--- src/rtl/gsel_loader_pkg.sv ---
// Shared definitions for the game-select loader.
//   state_e            : loader FSM states
//   FrameLen           : serial frame length in bits ({IDX, CHK})
//   BitCntMax          : saturated bit count that marks an overrun frame
//   BitCntW            : width of the bit counter
//   DefaultHoldCycles  : default pseudo-reset hold time in CLK_12M cycles
package gsel_loader_pkg;

  localparam int unsigned FrameLen          = 16;
  localparam int unsigned BitCntMax         = FrameLen + 1;
  localparam int unsigned BitCntW           = 5;
  localparam int unsigned DefaultHoldCycles = 4096;

  typedef enum logic [2:0] {
    StIdle,
    StShift,
    StCheck,
    StHold,
    StApply
  } state_e;

endpackage

--- src/rtl/gsel_sync.sv ---
// Multi-stage synchronizer with rising-edge detector.
//   clk_i  : destination clock
//   rst_i  : synchronous active-high reset, clears all stages
//   d_i    : asynchronous input
//   q_o    : synchronized level
//   rise_o : one-cycle pulse when the synchronized level goes 0 -> 1
module gsel_sync #(
  parameter int unsigned SyncStages = 2
) (
  input  logic clk_i,
  input  logic rst_i,
  input  logic d_i,
  output logic q_o,
  output logic rise_o
);

  logic [SyncStages-1:0] sync_d, sync_q;
  logic                  prev_d, prev_q;

  always_comb begin
    sync_d    = sync_q;
    sync_d[0] = d_i;
    for (int i = 1; i < SyncStages; i++) begin
      sync_d[i] = sync_q[i-1];
    end
  end

  assign q_o    = sync_q[SyncStages-1];
  assign prev_d = q_o;
  assign rise_o = q_o & ~prev_q;

  always_ff @(posedge clk_i) begin
    if (rst_i) begin
      sync_q <= '0;
      prev_q <= 1'b0;
    end else begin
      sync_q <= sync_d;
      prev_q <= prev_d;
    end
  end

endmodule

--- src/rtl/gsel_loader.sv ---
// Game-select loader: receives a 16-bit {IDX, CHK} frame over an asynchronous
// SCLK/SDAT/SLAT serial link, validates it, holds GSEL at 0 (pseudo-reset) for
// HOLD_CYCLES, then applies the new game index.
//   CLK_12M : system clock
//   RESET   : synchronous active-high reset
//   SCLK    : serial clock, data sampled on rising edge
//   SDAT    : serial data, MSB first
//   SLAT    : latch strobe, rising edge ends a frame
//   GSEL    : registered game select, 0 = pseudo-reset
//   BUSY    : high from frame acceptance until GSEL is applied
//   ACK     : one-cycle pulse when GSEL is applied
//   ERR     : sticky frame error, cleared by a valid frame or RESET
module gsel_loader
  import gsel_loader_pkg::*;
#(
  parameter int unsigned HOLD_CYCLES = DefaultHoldCycles,
  parameter int unsigned SYNC_STAGES = 2
) (
  input  logic       CLK_12M,
  input  logic       RESET,
  input  logic       SCLK,
  input  logic       SDAT,
  input  logic       SLAT,
  output logic [7:0] GSEL,
  output logic       BUSY,
  output logic       ACK,
  output logic       ERR
);

  localparam int unsigned CntW = (HOLD_CYCLES > 1) ? $clog2(HOLD_CYCLES) : 1;
  localparam logic [CntW-1:0] HoldLoad = CntW'(HOLD_CYCLES - 1);

  logic sclk_s, sclk_rise;
  logic sdat_s, sdat_rise;
  logic slat_s, slat_rise;

  gsel_sync #(.SyncStages(SYNC_STAGES)) u_sync_sclk (
    .clk_i  (CLK_12M),
    .rst_i  (RESET),
    .d_i    (SCLK),
    .q_o    (sclk_s),
    .rise_o (sclk_rise)
  );

  gsel_sync #(.SyncStages(SYNC_STAGES)) u_sync_sdat (
    .clk_i  (CLK_12M),
    .rst_i  (RESET),
    .d_i    (SDAT),
    .q_o    (sdat_s),
    .rise_o (sdat_rise)
  );

  gsel_sync #(.SyncStages(SYNC_STAGES)) u_sync_slat (
    .clk_i  (CLK_12M),
    .rst_i  (RESET),
    .d_i    (SLAT),
    .q_o    (slat_s),
    .rise_o (slat_rise)
  );

  logic unused_sync;
  assign unused_sync = ^{sclk_s, sdat_rise, slat_s};

  state_e               state_d, state_q;
  logic [FrameLen-1:0]  sr_d, sr_q;
  logic [BitCntW-1:0]   bcnt_d, bcnt_q;
  logic [CntW-1:0]      hcnt_d, hcnt_q;
  logic [7:0]           pend_d, pend_q;
  logic [7:0]           gsel_d, gsel_q;
  logic                 busy_d, busy_q;
  logic                 ack_d, ack_q;
  logic                 err_d, err_q;
  logic                 frame_ok;

  assign frame_ok = (bcnt_q == BitCntW'(FrameLen)) &&
                    (sr_q[7:0] == ~sr_q[15:8]) &&
                    (sr_q[15:8] != 8'h00);

  always_comb begin
    state_d = state_q;
    sr_d    = sr_q;
    bcnt_d  = bcnt_q;
    hcnt_d  = hcnt_q;
    pend_d  = pend_q;
    gsel_d  = gsel_q;
    busy_d  = busy_q;
    ack_d   = 1'b0;
    err_d   = err_q;

    unique case (state_q)
      StIdle: begin
        if (sclk_rise) begin
          sr_d    = {sr_q[FrameLen-2:0], sdat_s};
          bcnt_d  = BitCntW'(1);
          // A latch coincident with the first bit still goes through CHECK,
          // which rejects it on the bit count.
          state_d = slat_rise ? StCheck : StShift;
        end else if (slat_rise) begin
          err_d = 1'b1;
        end
      end
      StShift: begin
        if (sclk_rise) begin
          sr_d   = {sr_q[FrameLen-2:0], sdat_s};
          bcnt_d = (bcnt_q >= BitCntW'(BitCntMax)) ? BitCntW'(BitCntMax)
                                                    : bcnt_q + BitCntW'(1);
        end
        if (slat_rise) begin
          state_d = StCheck;
        end
      end
      StCheck: begin
        bcnt_d = '0;
        if (frame_ok) begin
          err_d   = 1'b0;
          pend_d  = sr_q[15:8];
          gsel_d  = 8'h00;
          hcnt_d  = HoldLoad;
          busy_d  = 1'b1;
          state_d = StHold;
        end else begin
          err_d   = 1'b1;
          state_d = StIdle;
        end
      end
      StHold: begin
        // Serial edges are deliberately ignored while the games sit in reset.
        if (hcnt_q == '0) begin
          state_d = StApply;
        end else begin
          hcnt_d = hcnt_q - CntW'(1);
        end
      end
      StApply: begin
        gsel_d  = pend_q;
        ack_d   = 1'b1;
        busy_d  = 1'b0;
        state_d = StIdle;
      end
      default: begin
        state_d = StIdle;
      end
    endcase
  end

  always_ff @(posedge CLK_12M) begin
    if (RESET) begin
      state_q <= StIdle;
      sr_q    <= '0;
      bcnt_q  <= '0;
      hcnt_q  <= '0;
      pend_q  <= '0;
      gsel_q  <= '0;
      busy_q  <= 1'b0;
      ack_q   <= 1'b0;
      err_q   <= 1'b0;
    end else begin
      state_q <= state_d;
      sr_q    <= sr_d;
      bcnt_q  <= bcnt_d;
      hcnt_q  <= hcnt_d;
      pend_q  <= pend_d;
      gsel_q  <= gsel_d;
      busy_q  <= busy_d;
      ack_q   <= ack_d;
      err_q   <= err_d;
    end
  end

  assign GSEL = gsel_q;
  assign BUSY = busy_q;
  assign ACK  = ack_q;
  assign ERR  = err_q;

endmodule

--- config.mk ---
export PLATFORM = ihp-sg13g2
export DESIGN_NAME = gsel_loader
export DESIGN_NICKNAME = d
export VERILOG_FILES = /design/src/rtl/gsel_loader_pkg.sv /design/src/rtl/gsel_sync.sv /design/src/rtl/gsel_loader.sv
export SDC_FILE = /design/constraint.sdc
export NUM_CORES = 1
export LEC_CHECK = 0
export BUFFER_PORTS_ARGS = -buffer_cell sg13g2_buf_2
export CORE_MARGIN = 22
export CORE_UTILIZATION = 55
export CTS_CLUSTER_DIAMETER = 200
export DETAILED_ROUTE_END_ITERATION = 8
export PLACE_DENSITY = 0.76
export REMOVE_ABC_BUFFERS = 1
export SLEW_MARGIN = 10
export SYNTH_ARGS = -nofsm -noshare
export SYNTH_HDL_FRONTEND = slang
export SYNTH_SLANG_ARGS = --single-unit
--- constraint.sdc ---
create_clock -name CLK_12M -period 1.7 [get_ports CLK_12M]
set_input_delay 0.17 -clock CLK_12M [delete_from_list [all_inputs] [get_ports CLK_12M]]
set_output_delay 0.17 -clock CLK_12M [all_outputs]
set_load 0.1 [all_outputs]
--- ihp-sg13g2_excerpts/config.mk ---
# From ihp-sg13g2/config.mk (excerpt)
# The design's config.mk overrides what is set with ?=.
export DONT_USE_CELLS += \
sg13g2_lgcp_1 \
sg13g2_sighold \
sg13g2_slgcp_1 \
sg13g2_dfrbp_2
export IO_PLACER_V ?= Metal2
export IO_PLACER_H ?= Metal3
export MIN_ROUTING_LAYER    ?= Metal2
export MAX_ROUTING_LAYER    ?= Metal5
--- ihp-sg13g2_excerpts/tech.lef ---
# From ihp-sg13g2/lef/sg13g2_tech.lef (excerpt)
LAYER Metal1
  TYPE ROUTING ;
  DIRECTION HORIZONTAL ;
  PITCH 0.42 ;
  WIDTH 0.16 ;
END Metal1
LAYER Metal2
  TYPE ROUTING ;
  DIRECTION VERTICAL ;
  PITCH 0.48 ;
  WIDTH 0.20 ;
END Metal2
LAYER Metal3
  TYPE ROUTING ;
  DIRECTION HORIZONTAL ;
  PITCH 0.42 ;
  WIDTH 0.20 ;
END Metal3
LAYER Metal4
  TYPE ROUTING ;
  DIRECTION VERTICAL ;
  PITCH 0.48 ;
  WIDTH 0.20 ;
END Metal4
LAYER Metal5
  TYPE ROUTING ;
  DIRECTION HORIZONTAL ;
  PITCH 0.42 ;
  WIDTH 0.20 ;
END Metal5
# From ihp-sg13g2/lef/sg13g2_stdcell.lef (excerpt)
SITE CoreSite
  CLASS CORE ;
  SIZE 0.48 BY 3.78 ;
END CoreSite
--- ihp-sg13g2_excerpts/setRC.tcl ---
# From ihp-sg13g2/setRC.tcl (excerpt)
# kohm/um and pF/um, for estimates until the routed wires are extracted.
set_layer_rc -layer Metal2 -resistance 2.53519E-03 -capacitance 1.69121E-04
set_layer_rc -layer Metal3 -resistance 1.54329E-03 -capacitance 1.82832E-04
set_layer_rc -layer Metal4 -resistance 6.31424E-04 -capacitance 1.66454E-04
set_layer_rc -layer Metal5 -resistance 6.84051E-04 -capacitance 8.57431E-05
set_wire_rc -signal -resistance 2.07259E-03 -capacitance 1.73072E-04
set_wire_rc -clock -resistance 2.48603E-03 -capacitance 1.44812E-04
--- ihp-sg13g2_excerpts/cells.lib ---
/* Excerpt of the cell library that the flow read, with its values unchanged. Cells: for some kinds
   of gate, the type with the most instances after synthesis (run 1). Some cells of the worst setup
   path after layout (run 1) are included. Some of that path's arcs have their delay table, with
   only the index points near the path's slews and loads. Other cells, attributes and tables are
   omitted. */
/* ihp-sg13g2/lib/sg13g2_stdcell_typ_1p20V_25C.lib */
library (sg13g2_stdcell_typ_1p20V_25C) {
  delay_model : table_lookup;
  capacitive_load_unit (1,pf);
  leakage_power_unit : "1pW";
  time_unit : "1ns";
  voltage_unit : "1V";
  nom_temperature : 25;
  nom_voltage : 1.2;
  operating_conditions (sg13g2_stdcell_typ_1p20V_25C) {
    process : 1;
    temperature : 25;
    voltage : 1.2;
  }
  lu_table_template (TIMING_DELAY_7x7ds1) {
    variable_1 : input_net_transition;
    variable_2 : total_output_net_capacitance;
  }
  cell (sg13g2_a21oi_1) {
    area : 9.072;
    cell_leakage_power : 114.477;
    pin (Y) {
      direction : "output";
      function : "!((A1*A2)+B1)";
    }
    pin (A1) {
      direction : "input";
      capacitance : 0.00301392;
      rise_capacitance : 0.00298592;
      fall_capacitance : 0.00304192;
    }
    pin (A2) {
      direction : "input";
      capacitance : 0.00304949;
      rise_capacitance : 0.00309582;
      fall_capacitance : 0.00300316;
    }
    pin (B1) {
      direction : "input";
      capacitance : 0.00287829;
      rise_capacitance : 0.0029488;
      fall_capacitance : 0.00280779;
    }
  }
  cell (sg13g2_and2_1) {
    area : 9.072;
    pin (X) {
      direction : "output";
      function : "(A*B)";
      timing () {
        related_pin : "B";
        timing_sense : positive_unate;
        timing_type : combinational;
        cell_rise (TIMING_DELAY_7x7ds1) {
          index_1 ("0.0186, 0.0966");
          index_2 ("0.001, 0.0234");
          values ( \
            "0.0708644, 0.139707", \
            "0.101782, 0.171414" \
          );
        }
      }
    }
    pin (A) {
      direction : "input";
      capacitance : 0.00254256;
      rise_capacitance : 0.00254437;
      fall_capacitance : 0.00254074;
    }
    pin (B) {
      direction : "input";
      capacitance : 0.00253612;
      rise_capacitance : 0.0025895;
      fall_capacitance : 0.00248274;
    }
  }
  cell (sg13g2_buf_1) {
    area : 7.2576;
    pin (X) {
      direction : "output";
      function : "A";
      timing () {
        related_pin : "A";
        timing_sense : positive_unate;
        timing_type : combinational;
        cell_fall (TIMING_DELAY_7x7ds1) {
          index_1 ("0.0186, 0.0966, 0.174, 0.3294");
          index_2 ("0.001, 0.0234, 0.039, 0.0648");
          values ( \
            "0.0526983, 0.107891, 0.142774, 0.200168", \
            "0.0854813, 0.142136, 0.177085, 0.234525", \
            "0.105421, 0.163464, 0.198522, 0.256115", \
            "0.132725, 0.194589, 0.229552, 0.287209" \
          );
        }
      }
    }
    pin (A) {
      direction : "input";
      capacitance : 0.00226339;
      rise_capacitance : 0.00229273;
      fall_capacitance : 0.00223405;
    }
  }
  cell (sg13g2_dfrbpq_1) {
    area : 48.9888;
    cell_leakage_power : 510.516;
    pin (Q) {
      direction : "output";
      function : "IQ";
      timing () {
        related_pin : "CLK";
        timing_sense : non_unate;
        timing_type : rising_edge;
        cell_fall (TIMING_DELAY_7x7ds1) {
          index_1 ("0.0186, 0.0966, 0.174");
          index_2 ("0.001, 0.0234, 0.039");
          values ( \
            "0.154285, 0.209118, 0.243731", \
            "0.191894, 0.246853, 0.281603", \
            "0.217177, 0.272107, 0.306819" \
          );
        }
      }
    }
    pin (CLK) {
      direction : "input";
      capacitance : 0.00276968;
      rise_capacitance : 0.00296935;
      fall_capacitance : 0.00253673;
    }
    pin (D) {
      direction : "input";
      capacitance : 0.00141962;
      rise_capacitance : 0.00140953;
      fall_capacitance : 0.00142972;
    }
    pin (RESET_B) {
      direction : "input";
      capacitance : 0.00508666;
      rise_capacitance : 0.00509659;
      fall_capacitance : 0.00507838;
    }
    ff (IQ,IQN) {
      clear : "RESET_B'";
      clocked_on : "CLK";
      next_state : "D";
    }
  }
  cell (sg13g2_nand2_1) {
    area : 7.2576;
    cell_leakage_power : 81.2456;
    pin (Y) {
      direction : "output";
      function : "!(A*B)";
    }
    pin (A) {
      direction : "input";
      capacitance : 0.00288593;
      rise_capacitance : 0.00292764;
      fall_capacitance : 0.00284422;
    }
    pin (B) {
      direction : "input";
      capacitance : 0.00297812;
      rise_capacitance : 0.00309603;
      fall_capacitance : 0.0028602;
    }
  }
  cell (sg13g2_or4_1) {
    area : 14.5152;
    pin (X) {
      direction : "output";
      function : "(A+B+C+D)";
      timing () {
        related_pin : "A";
        timing_sense : positive_unate;
        timing_type : combinational;
        cell_fall (TIMING_DELAY_7x7ds1) {
          index_1 ("0.0186, 0.0966");
          index_2 ("0.001, 0.0234");
          values ( \
            "0.186325, 0.273292", \
            "0.21251, 0.299456" \
          );
        }
      }
    }
    pin (A) {
      direction : "input";
      capacitance : 0.00258785;
      rise_capacitance : 0.00260102;
      fall_capacitance : 0.00257468;
    }
    pin (B) {
      direction : "input";
      capacitance : 0.00249715;
      rise_capacitance : 0.00253225;
      fall_capacitance : 0.00246206;
    }
    pin (C) {
      direction : "input";
      capacitance : 0.00246439;
      rise_capacitance : 0.00251537;
      fall_capacitance : 0.00241342;
    }
    pin (D) {
      direction : "input";
      capacitance : 0.00238229;
      rise_capacitance : 0.00248657;
      fall_capacitance : 0.00227801;
    }
  }
}
Word level (Yosys, flattened, before mapping)
Index checks and enable logic that the tools add are counted.
- bits in registers: 63
- latch bits: 0
- memory bits (writable): 0
- ROM bits: 0
- output and inout port bits: 11
- word-level logic and storage cells: 75
- memories: 0
- add/sub/neg operators: 2
- $mul: 0
- divide/modulo/power cells: 0
- $lt $le $gt $ge: 1
- eq/ne operators: 14
- shifts and indexed selects: 0
- muxes and demuxes: 22
- bitwise gates (word level): 5
- reduce and logical (&&, ||, !) cells: 17
- operators by type and width (kind ; number):
    $mux W12 ; 2
    $pmux W12 S2 ; 1
    $ne A2 B2 Y1 const B ; 8
    $pmux W8 S2 ; 1
    $mux W5 ; 3
    $pmux W5 S3 ; 1
    $logic_not A12 Y1 ; 1
    $pmux W3 S4 ; 1
    $reduce_and A3 Y1 ; 4
    $sub A12 B1 Y12 const B ; 1
    $mux W3 ; 3
    $eq A8 B8 Y1 ; 1
    $mux W8 ; 1
    $not A8 Y8 ; 1
    $reduce_bool A8 Y1 ; 1
    $eq A3 B2 Y1 const B ; 2
    $reduce_and A2 Y1 ; 3
    $reduce_bool A2 Y1 ; 3
    $add A5 B1 Y5 const B ; 1
    $eq A5 B5 Y1 const B ; 1
    $ge A5 B5 Y1 const B ; 1
    $mux W1 ; 5
    $mux W2 ; 2
    $pmux W1 S2 ; 2
    other kinds (8) ; 11

Logic depth before layout (Yosys ltp)
Gate-level depths: netlist (run 1).
- depth in word-level cells: 6
- depth in mapped cells: 6

Cells and area by module
From an unflattened synthesis (run 1), not the netlist that was laid out.
- cell total of the unflattened synthesis: 316
- area, all modules: 5493.7 µm²
- by module, submodules not included (module ; instances ; cells each ; area an instance (µm²) ; sequential area each (µm²)):
    gsel_loader ; 1 ; 292 ; 4900.4 ; 2694.4
    gsel_sync ; 3 ; 8 ; 197.8 ; 147.0

Worst setup path after synthesis (run 1)
Ideal clock, no wire load.
- path kind: reg-to-reg
- start: register bcnt_q[0]
- end: register hcnt_q[6]
- setup time: 0.139 ns
- arrival: 1.067 ns
- slack: 0.494 ns
- cell stages (with the launch flop): 7
- cells stage by stage: dfrbpq_1 > or4_1 > nor4_2 > nand4_1 > nor2b_2 > buf_8 > a221oi_1
- cells in the longest elaborated chain, start to end: 5
- RTL lines (item ; RTL line ; text):
    start: declaration ; gsel_loader.sv:66 ; logic [BitCntW-1:0] bcnt_d, bcnt_q;
    start signal: assignment ; gsel_loader.sv:160 ; bcnt_q <= bcnt_d;
    $eq A5 B5 Y1 ; gsel_loader.sv:75 ; assign frame_ok = (bcnt_q == BitCntW'(FrameLen)) &&
    $logic_and A1 B1 Y1 ; gsel_loader.sv:75 ;
    $logic_and A1 B1 Y1 ; gsel_loader.sv:76 ; (sr_q[7:0] == ~sr_q[15:8]) &&
    $ne A2 B2 Y1 (no line) ; n/a ;
    $reduce_and A3 Y1 (no line) ; n/a ;
    end signal: assignment ; gsel_loader.sv:161 ; hcnt_q <= hcnt_d;
    end: declaration ; gsel_loader.sv:67 ; logic [CntW-1:0] hcnt_d, hcnt_q;
Every way passes these cells.
A chain may end at the register's enable or synchronous reset.

Final worst setup path (run 1)
- start: register bcnt_q[0]
- end: register pend_q[3]
- cells in the longest elaborated chain, start to end: 4
- RTL lines (item ; RTL line ; text):
    $eq A5 B5 Y1 ; gsel_loader.sv:75 ;
    $logic_and A1 B1 Y1 ; gsel_loader.sv:75 ;
    $logic_and A1 B1 Y1 ; gsel_loader.sv:76 ;
    $reduce_and A2 Y1 (no line) ; n/a ;
    end signal: assignment ; gsel_loader.sv:162 ; pend_q <= pend_d;
    end: declaration ; gsel_loader.sv:68 ; logic [7:0] pend_d, pend_q;
Every way passes these cells.

Cells and area after synthesis (run 1), for the excerpt's cell types
- instances and area (cell type ; number ; area (µm²)):
    dfrbpq_1 ; 63 ; 3086.3
    nand2_1 ; 51 ; 370.1
    a21oi_1 ; 32 ; 290.3
    and2_1 ; 14 ; 127.0
    buf_1 ; 11 ; 79.8
    or4_1 ; 2 ; 29.0
    other types (22) ; 129 ; 1397.1
    total ; 302 ; 5379.7

Slew, load and delay along the final worst setup path (run 1)
Extracted parasitics: loads include the wires, and delays are computed at the effective capacitance, not at the whole load.
- path kind: reg-to-reg
- launch clock arrival: 0.3301 ns
- arc by arc (cell type ; arc ; transitions ; input wire delay (ns) ; input slew (ns) ; fanout ; load capacitance (pF) ; cell delay (ns) ; output arrival (ns)):
    dfrbpq_1 ; CLK->Q ; rise->fall ; 0.0000 ; 0.0304 ; 6 ; 0.0248 ; 0.2179 ; 0.5480
    or4_1 ; A->X ; fall->fall ; 0.0001 ; 0.0819 ; 2 ; 0.0136 ; 0.2565 ; 0.8046
    nor4_2 ; B->Y ; fall->rise ; 0.0002 ; 0.0758 ; 1 ; 0.0041 ; 0.1438 ; 0.9486
    nand4_1 ; D->Y ; rise->fall ; 0.0000 ; 0.0995 ; 2 ; 0.0071 ; 0.1586 ; 1.1073
    buf_1 ; A->X ; fall->fall ; 0.0001 ; 0.1242 ; 6 ; 0.0237 ; 0.1504 ; 1.2577
    buf_1 ; A->X ; fall->fall ; 0.0002 ; 0.0804 ; 8 ; 0.0498 ; 0.1933 ; 1.4512
    mux2_1 ; S->X ; fall->rise ; 0.0004 ; 0.1584 ; 1 ; 0.0055 ; 0.1793 ; 1.6309
    and2_1 ; B->X ; rise->rise ; 0.0000 ; 0.0408 ; 1 ; 0.0019 ; 0.0824 ; 1.7133
- arrival: 1.7133 ns
- required time: 1.9223 ns
- slack: 0.2090 ns

==> reports/results.txt, run 1 <==
outcome = finished, violations left
failing checks = fanout limit
Tapcell Cnt = 0
Reg clk slew, reported paths = 0.03 ns
Sum Neg Setup Slack = 0 ns
grt ovf = 0
Top FF cell, synth = dfrbpq_1
multi-input logic area = 2100 um^2
Tightest Hold Check Type = flip-flop to flip-flop
Worst Tran Pin Value = 0.229 ns
top cell type by total area after synthesis = dfrbpq_1
CTS tree = built
DR pass1 iterations = 4
CP required = 1.92 ns
ranking of synthesized cells by area = dfrbpq_1 57%, nand2_1 6.9%, a21oi_1 5.4%, xnor2_1 3.5%, mux2_1 3.0%
#FFs+latches synth = 63
Final ANT Viol Nets = 0
Pwr Density = 496 nW/um^2
largest net degree at the start of global routing = 17
vias in the first global route = 2268
Layout Cells excl Fill = 410
Crit Path Max Fanout = 8
vias = 2234
IO Count = 16
clock root cell = buf_4
worst-path cell chain = or4_1 > nor4_2 > nand4_1 > buf_1 > buf_1 > mux2_1 > and2_1
drt total wl = 7780 um
count leader, synth = dfrbpq_1
Reg area = 3090 um^2
first-pass GRT wire length = 13300 um
RSZ-0062 raised after global routing = false
dpl cells = 388
Starting Density = 57.9%
CP Class = flip-flop to flip-flop
post-synth top area share = 57.4%
Antenna diodes = 0
Worst path max stage delay = 0.26 ns
gr usage total = 5.87%
mapped cell area = 5380 um^2
post-DP HPWL = 5810 um
DRC Markers = 0
Seq/Total Area, Yosys = 57.4%
CP most frequent cell = buf_1
Slew Limit Fails = 0
nets = 416
Commonest cells post-synth = 63 x dfrbpq_1, 51 x nand2_1, 32 x a21oi_1
Die Footprint = 20400 um^2
initial antenna violation count = 0
worst slack at placement = 0.205 ns
Post-DP Area = 6010 um^2
routability congestion estimate = 0.473
clk buf depth = 2
max-fanout violation count = 1
cell count after synthesis = 302
setup ws final = 0.209 ns
worst skew pair latency = 0.34 ns
endpoints failing hold = 0
H-tree lvl count = 4
MaxCap Viol Count = 0
final period utilization = 87.7%
worst r2r src = bcnt_q[0]
Leakage = 214 nW
Core Footprint = 9300 um^2
Crit path arrival time = 1.71 ns
skew final = 0.00820 ns
synth-to-layout area growth = 20.2%
total CTS buffers = 17
Cell variety after synth = 28
post-DR wirelength/cell = 19.0 um
R2R cell count = 7
Fmax = 671 MHz
Fillers = 421
count of final setup violators = 0
routed vias/inst = 5.45
post-CTS resize count = 0
Synth Warn # = 1
minimum clock period = 1.49 ns
hold depth = 1
worst rel slew slack = 90.9%
Startpoint Class = flip-flop
Metal3 WL = 3330 um
Metal4 WL post-DR = 118 um
Std-Cell Rows = 25
DR iter-0 viols = 127
final core occ = 69.6%
CTS Sinks = 63
share of cells above drive strength 1 = 9.02%
maximum VDD drop = 3970 uV
CP max-delay cell = or4_1
Metal2 Routed Length = 4320 um
PortBufs = 15
Mean Syn Cell Area = 17.8 um^2
Critical Path Sink Type = flip-flop
CP startpoint = bcnt_q[0]
Die W = 143 um
Die Y = 143 um
final instance area = 6470 um^2
Hold Crit Start = u_sync_sdat.sync_q[0]
## final timing paths
| kind | slack (ns) | end |
|---|---|---|
| setup / recovery | 0.21 | pend_q[3] |
| hold / removal | 0.26 | u_sync_sdat.sync_q[1] |
| setup reg to reg | 0.21 | pend_q[3] |
| hold reg to reg | 0.26 | u_sync_sdat.sync_q[1] |
## state kept, by name, summed over array words and instances (netlist names), 3 cells and up
register / cells
hcnt_q: 12
state_q: 3
pend_q: 8
bcnt_q: 5
GSEL: 8
sr_q: 16
## metal layers
layer / part of all wire [%] / global-route usage (%) / up-vias
Metal2: 56 / 15.4 / 965
Metal3: 43 / 8.89 / 30
Metal5: 0.039 / 0 / -
Metal4: 1.5 / 0 / 2
Metal1: - / - / 1237
## timing repair
action,CTS,global route
setup buffers,0,0
hold endpoints to repair,3,1
hold buffers,3,1
## power breakdown
group          total, mW  internal [mW]  switching [mW]
registers           2.02           2.02         0.00473
logic             0.0766         0.0240          0.0526
clock network       1.11          0.710           0.397
## final cells by class
type                            count  area share, %
Tie cell                           63           7.07
Clock inverter                      1         0.0842
Multi-Input combinational cell    213           32.5
Inverter                           11          0.926
Clock buffer                       17           6.06
Timing Repair Buffer               42           5.69
Sequential cell                    63           47.7
## logic make-up (layout without fill, tap and decap cells)
logic type      after synthesis  after routing  share of synthesized area [%]
compound gates               56             56                           10.6
xor+xnor                     14             14                           3.78
buf+inv                      25             71                           3.47
flops                        63             63                           57.4
mux                           9              9                           3.04
other cells                   1             63                          0.135
simple gates                134            134                           21.6
## critical path: cells and delay by family (launching register included)
family                 cells  cell delay, ns
DFF                        1            0.22
muxes                      1            0.18
and+or+nand+nor            4            0.64
buffers and inverters      2            0.34
## placed cells by master, fill, tap and decap left out
| cell type | n |
|---|---|
| nand3_1 | 11 |
| mux2_1 | 9 |
| nor2b_1 | 14 |
| tiehi | 63 |
| nand2b_1 | 4 |
| nor4_2 | 2 |
| nor2b_2 | 2 |
| or2_1 | 3 |
| xnor2_1 | 13 |
| nor2_1 | 11 |
| nand2_1 | 51 |
| nor4_1 | 6 |
| a21oi_2 | 1 |
| a221oi_1 | 9 |
| o21ai_1 | 12 |
| nor3_1 | 11 |
| buf_8 | 16 |
| inv_1 | 12 |
| buf_4 | 1 |
| xor2_1 | 1 |
| nand4_1 | 3 |
| or4_1 | 2 |
| dlygate4sd3_1 | 4 |
| and2_1 | 14 |
| buf_2 | 15 |
| dfrbpq_1 | 63 |
| a21o_1 | 2 |
| buf_1 | 23 |
| a21oi_1 | 32 |
## per-stage QoR
step / hold WS [ns] / total power, mW
finish: 0.256 / 3.21
detailed placement: 0.252 / 2.11
global route: 0.251 / 3.30
CTS: 0.0272 / 3.23
floorplan: 0.223 / 2.08
global placement: 0.247 / 2.11
No activity file was read; power rests on OpenSTA's default activity.
==> inputs of run 2 (changes only) <==
--- a/config.mk
+++ b/config.mk
@@ -10,7 +10,7 @@
 export CORE_UTILIZATION = 55
 export CTS_CLUSTER_DIAMETER = 200
 export DETAILED_ROUTE_END_ITERATION = 8
-export PLACE_DENSITY = 0.76
+export PLACE_DENSITY = 0.82
 export REMOVE_ABC_BUFFERS = 1
 export SLEW_MARGIN = 10
 export SYNTH_ARGS = -nofsm -noshare
==> reports/results.txt, run 2 (same netlist as run 1, synthesis figures left out) <==
routed vias/inst = 5.42 (-0.52%)
outcome = finished, violations left
H-tree lvl count = 4 (unchanged)
max-fanout violation count = 1 (unchanged)
vias = 2217 (-0.76%)
DRC Markers = 0 (unchanged)
Pwr Density = 495 nW/um^2 (-0.11%)
IO Count = 16 (unchanged)
CP startpoint = bcnt_q[0]
synth-to-layout area growth = 20.3% (about the same)
largest registers = sr_q: 16 flops, hcnt_q: 12 flops
CTS Sinks = 63 (unchanged)
Slew Limit Fails = 0 (unchanged)
worst rel slew slack = 90.3% (-0.61 points)
post-DR wirelength/cell = 19.9 um (+4.7%)
Metal3 global-route usage = 8.50% (-0.39 points)
Die W = 143 um (unchanged)
clk buf depth = 2 (unchanged)
Tightest Hold Check Type = flip-flop to flip-flop
most flop-heavy register = sr_q
Sum Neg Setup Slack = 0 ns (unchanged)
minimum clock period = 1.44 ns (-0.0480 ns)
worst skew pair latency = 0.33 ns (about the same)
Die Footprint = 20400 um^2 (unchanged)
Tapcell Cnt = 0 (unchanged)
Core Footprint = 9300 um^2 (unchanged)
RSZ-0062 raised after global routing = false
gr usage total = 5.88% (about the same)
vias in the first global route = 2318 (+2.2%)
drt total wl = 8130 um (+4.4%)
total CTS buffers = 17 (unchanged)
R2R setup slack = 0.26 ns (+0.05 ns)
count of final setup violators = 0 (unchanged)
DR iter-0 viols = 119 (-6.3%)
Die Y = 143 um (unchanged)
failing checks = fanout limit
Fmax = 693 MHz (+3.3%)
Setup Buffers After CTS = 0 (unchanged)
Final ANT Viol Nets = 0 (unchanged)
Hold Crit Start = u_sync_slat.sync_q[0]
endpoints failing hold = 0 (unchanged)
Post-DP Area = 5990 um^2 (-0.24%)
skew final = 0.00316 ns (-0.00504 ns)
Leakage = 210 nW (-1.8%)
Antenna diodes = 0 (unchanged)
PortBufs = 15 (unchanged)
Crit path arrival time = 1.66 ns (-0.05 ns)
Reg area = 3090 um^2 (unchanged)
share of cells above drive strength 1 = 9.05% (+0.022 points)
Std-Cell Rows = 25 (unchanged)
Reg clk slew, reported paths = 0.03 ns (about the same)
grt ovf = 0 (unchanged)
initial antenna violation count = 0 (unchanged)
maximum VDD drop = 8490 uV (+110%)
CP Class = flip-flop to flip-flop
routability congestion estimate = 0.472 (-0.27%)
CTS tree = built
final instance area = 6470 um^2 (about the same)
worst r2r src = bcnt_q[0]
GR Util Metal2 = 15.7% (+0.28 points)
CP required = 1.92 ns (about the same)
MaxCap Viol Count = 0 (unchanged)
Metal4 GRT Util = 0.258% (+0.26 points)
first-pass GRT wire length = 13200 um (-0.92%)
Crit Path Max Fanout = 8 (unchanged)
Starting Density = 57.9% (unchanged)
multi-input logic area = 2100 um^2 (unchanged)
nets = 415 (-0.24%)
DR pass1 iterations = 4 (unchanged)
hold_ws = 0.258 ns (+0.00189 ns)
Fillers = 444 (+5.5%)
Worst Tran Pin Value = 0.244 ns (+0.0152 ns)
Critical Path Sink Type = flip-flop
GR peak layer = Metal2
clock root cell = buf_4
max FFs per register = 16 (unchanged)
most frequent cells in the layout = 63 x dfrbpq_1, 63 x tiehi, 51 x nand2_1, 32 x a21oi_1, 21 x buf_1
final core occ = 69.6% (about the same)
final period utilization = 84.9% (-2.8 points)
Startpoint Class = flip-flop
largest net degree at the start of global routing = 17 (unchanged)
post-DP HPWL = 6010 um (+3.4%)
Pwr Total = 3.20 mW (about the same)
run 2: through the flow:
step / instances / worst slack (ns)
after floorplan: 350 / -0.128
after global placement: 386 / 0.302
after detailed placement: 386 / 0.253
after CTS: 409 / 0.243
after global routing: 409 / 0.159
final: 409 / 0.257
run 2: final timing paths:
check	endpoint	cells after the start
worst max register to register	pend_q[7]	7
worst min-delay path	u_sync_slat.sync_q[1]	1
worst max-delay path	pend_q[7]	7
worst min register to register	u_sync_slat.sync_q[1]	1
run 2: worst max-delay path, stage by stage (launching register included):
cell and delay [ns]:
dfrbpq_1 0.21, or4_1 0.25, nor4_2 0.14, nand4_1 0.16
buf_1 0.14, buf_1 0.18, mux2_1 0.17, and2_1 0.08
run 2: where the power goes:
part	switching (mW)	total [mW]	internal [mW]
Combinational	0.0531	0.0779	0.0248
Sequential	0.00499	2.02	2.02
Clock	0.393	1.10	0.709
run 2: timing repair:
| item | in CTS | in global routing |
|---|---|---|
| hold buffers | 5 | 0 |
| hold endpoints to repair | 4 | 0 |
| resized for setup | 0 | 0 |
run 2: metal layers:
metal / vias up / wire (um)
Metal4: 0 / 275
Metal1: 1242 / -
Metal2: 927 / 4610
Metal5: - / 0
Metal3: 48 / 3240
run 2: final cells by class:
| class | count | area share [%] |
|---|---|---|
| tie cells | 63 | 7.07 |
| clock buffers | 17 | 6.06 |
| multi-input cells | 213 | 32.4 |
| repair buffers | 41 | 5.72 |
| clock inverters | 1 | 0.0841 |
| flip-flops and latches | 63 | 47.7 |
| inverters | 11 | 0.925 |
==> inputs of run 3 (changes only) <==
--- a/config.mk
+++ b/config.mk
@@ -5,6 +5,7 @@
 export SDC_FILE = /design/constraint.sdc
 export NUM_CORES = 1
 export LEC_CHECK = 0
+export ABC_AREA = 1
 export BUFFER_PORTS_ARGS = -buffer_cell sg13g2_buf_2
 export CORE_MARGIN = 22
 export CORE_UTILIZATION = 55
==> constraint.sdc (replaced) <==
create_clock -name CLK_12M -period 1.4 [get_ports CLK_12M]
set_input_delay 0.14 -clock CLK_12M [delete_from_list [all_inputs] [get_ports CLK_12M]]
set_output_delay 0.14 -clock CLK_12M [all_outputs]
set_load 0.1 [all_outputs]
==> reports/results.txt, run 3 <==
dpl cells = 428 (+11%)
Pwr Density = 601 nW/um^2 (+21%)
outcome = finished, violations left
CTS tree = built
Tapcell Cnt = 0 (unchanged)
max-fanout violation count = 1 (unchanged)
Crit Path Max Fanout = 7 (-1)
CP required = 1.60 ns (-0.32 ns)
Die W = 143 um (-0.19%)
post-DP HPWL = 6450 um (+7.3%)
most frequent cells in the layout = 63 x tiehi, 61 x dfrbpq_1, 57 x inv_1, 45 x o21ai_1, 44 x a21oi_1
CTS Sinks = 63 (unchanged)
share of cells above drive strength 1 = 11.3% (+2.2 points)
CP top delay family = simple AND/OR/NAND/NOR gates
cell count after synthesis = 339 (+12%)
vias = 2409 (+8.7%)
Mean Syn Cell Area = 15.8 um^2 (-11%)
drt total wl = 8470 um (+4.3%)
Synth Warn # = 1 (unchanged)
Antenna diodes = 0 (unchanged)
skew final = 0.00342 ns (+0.000260 ns)
CP most frequent cell = nand3_1
most common cell after layout, fill and taps aside = tiehi
Tightest Hold Check Type = flip-flop to flip-flop
Startpoint Class = flip-flop
most flop-heavy register = sr_q
Starting Density = 57.5% (-0.31 points)
#FFs+latches synth = 63 (unchanged)
final period utilization = 97.9% (+13 points)
max FFs per register = 16 (unchanged)
MaxCap Viol Count = 0 (unchanged)
mapped cell area = 5350 um^2 (-0.54%)
gr usage total = 5.99% (+0.11 points)
endpoints failing hold = 0 (unchanged)
Fmax = 729 MHz (+5.3%)
Worst path max stage delay = 0.20 ns (-0.05 ns)
Final ANT Viol Nets = 0 (unchanged)
H-tree lvl count = 4 (unchanged)
maximum VDD drop = 7110 uV (-16%)
Fillers = 433 (-2.5%)
PortBufs = 15 (unchanged)
clock root cell = buf_4
Seq/Total Area, Yosys = 57.7% (+0.31 points)
failing checks = fanout limit
synth-to-layout area growth = 24.3%
count leader, synth = dfrbpq_1
Reg clk slew, reported paths = 0.03 ns (about the same)
grt ovf = 0 (unchanged)
Worst Tran Pin Value = 0.219 ns (-0.0247 ns)
CP Class = flip-flop to flip-flop
Leakage = 202 nW (-3.9%)
initial antenna violation count = 0 (unchanged)
Std-Cell Rows = 25 (unchanged)
nets = 468 (+13%)
clk buf depth = 2 (unchanged)
setup ws final = 0.0290 ns (-0.228 ns)
Top FF cell, synth = dfrbpq_1
multi-input logic area = 1920 um^2 (-8.7%)
worst-path cell chain = nor2_2 > nand3_1 > nor3_2 > nand3_1 > nor3_2 > nand3_1 > nand2_2 > nand2_2 > inv_4 > a21oi_1
Metal4 WL post-DR = 259 um (-5.8%)
vias in the first global route = 2429 (+4.8%)
worst rel slew slack = 91.2% (+0.99 points)
post-synth top area share = 57.7% (+0.31 points)
Reg area = 3090 um^2 (+0.12%)
Cell variety after synth = 25 (-11%)
Die Footprint = 20300 um^2 (-0.37%)
first-pass GRT wire length = 13700 um (+3.8%)
Metal2 Routed Length = 4770 um (+3.4%)
worst skew pair latency = 0.33 ns (about the same)
DRC Markers = 0 (unchanged)
Sum Neg Setup Slack = 0 ns (unchanged)
count of final setup violators = 0 (unchanged)
Slew Limit Fails = 0 (unchanged)
post-DR wirelength/cell = 18.3 um (-7.7%)
Metal3 WL = 3450 um (+6.3%)
Layout Cells excl Fill = 462 (+13%)
Crit path buffers/inverters = 1 (-1)
Commonest cells post-synth = 63 x dfrbpq_1, 56 x inv_1, 49 x a21oi_1
largest registers = sr_q: 16 flops, hcnt_q: 12 flops
worst slack at placement = 0.0138 ns (-0.239 ns)
Critical Path Sink Type = flip-flop
DR pass1 iterations = 4 (unchanged)
Crit path arrival time = 1.57 ns (-0.09 ns)
Die Y = 143 um (-0.19%)
Core Footprint = 9300 um^2 (unchanged)
total CTS buffers = 17 (unchanged)
largest net degree at the start of global routing = 17 (unchanged)
minimum clock period = 1.37 ns (-0.0721 ns)
CP max-delay cell = dfrbpq_2
RSZ-0062 raised after global routing = true
routability congestion estimate = 0.474 (+0.42%)
IO Count = 16 (unchanged)
DR iter-0 viols = 195 (+64%)
ranking of synthesized cells by area = dfrbpq_1 58%, a21oi_1 8.3%, o21ai_1 7.6%, inv_1 5.7%, nand2_1 4.6%
routed vias/inst = 5.21 (-3.8%)
top cell type by total area after synthesis = dfrbpq_1
==> run 3: cell types whose count changed after synthesis, sizes merged, moves of 3 or more <==
cell,previous run,this run
and2,14,1
a221oi,9,0
nor2,11,27
a21oi,33,50
inv,11,57
nor2b,16,11
buf,14,9
nand2,51,37
or2,3,0
xnor2,13,3
mux2,9,0
o21ai,12,45
==> run 3: final timing paths <==
path                                             from                     to  slack [ns]  depth (start not counted)
worst max-delay path                        hcnt_q[0]              hcnt_q[7]        0.03                         10
worst min-delay path            u_sync_sclk.sync_q[0]  u_sync_sclk.sync_q[1]        0.26                          1
worst max register to register              hcnt_q[0]              hcnt_q[7]        0.03                         10
worst min register to register  u_sync_sclk.sync_q[0]  u_sync_sclk.sync_q[1]        0.26                          1
==> run 3: repair_timing <==
action                                  4_1_cts  5_1_grt
hold endpoints to repair                      4        0
gates resized for setup                       0        9
endpoints found under the setup margin        0       29
hold buffers                                  7        0
setup buffers                                 0        9
==> run 3: kinds of logic (layout without fill, tap and decap cells) <==
kind of cell	after synthesis	count (layout)	synth area share, %
AO/OA/AOI/OAI	99	99	17.1
XOR/XNOR	4	4	1.09
other	1	63	0.136
flip-flops	63	63	57.7
AND/OR/NAND/NOR	106	106	16.9
buffers and inverters	66	127	7.12
==> run 3: through the flow <==
stage | utilization [%] | area [um^2] | hold slack (ns) | total power, mW
2_1_floorplan | - | 5740 | 0.193 | 2.62
3_3_place_gp | 64.8 | 6020 | 0.248 | 2.66
3_5_place_dp | 64.8 | 6020 | 0.254 | 2.66
4_1_cts | 70.3 | 6540 | 0.262 | 4.02
5_1_grt | 71.6 | 6650 | 0.271 | 4.11
6_report | 71.6 | 6650 | 0.259 | 4.00
==> run 3: final cells by class <==
cell class | count | share of cell area [%]
Clock buffer | 17 | 5.89
Clock inverter | 1 | 0.0818
Multi-Input combinational cell | 209 | 28.8
Inverter | 57 | 4.75
Tie cell | 63 | 6.87
Sequential cell | 63 | 46.4
Timing Repair Buffer | 52 | 7.17
==> run 3: per-layer routing <==
metal,vias up,track usage [%],share of wire [%]
Metal4,0,0,3.1
Metal5,-,0,0
Metal2,1020,16.2,56
Metal1,1342,-,-
Metal3,47,8.76,41
==> run 3: power by group <==
part           switching [mW]  total (mW)  internal (mW)
sequential             0.0208        2.50           2.48
clock                   0.478        1.34          0.861
combinational           0.102       0.158         0.0558
total                   0.601        4.00           3.40
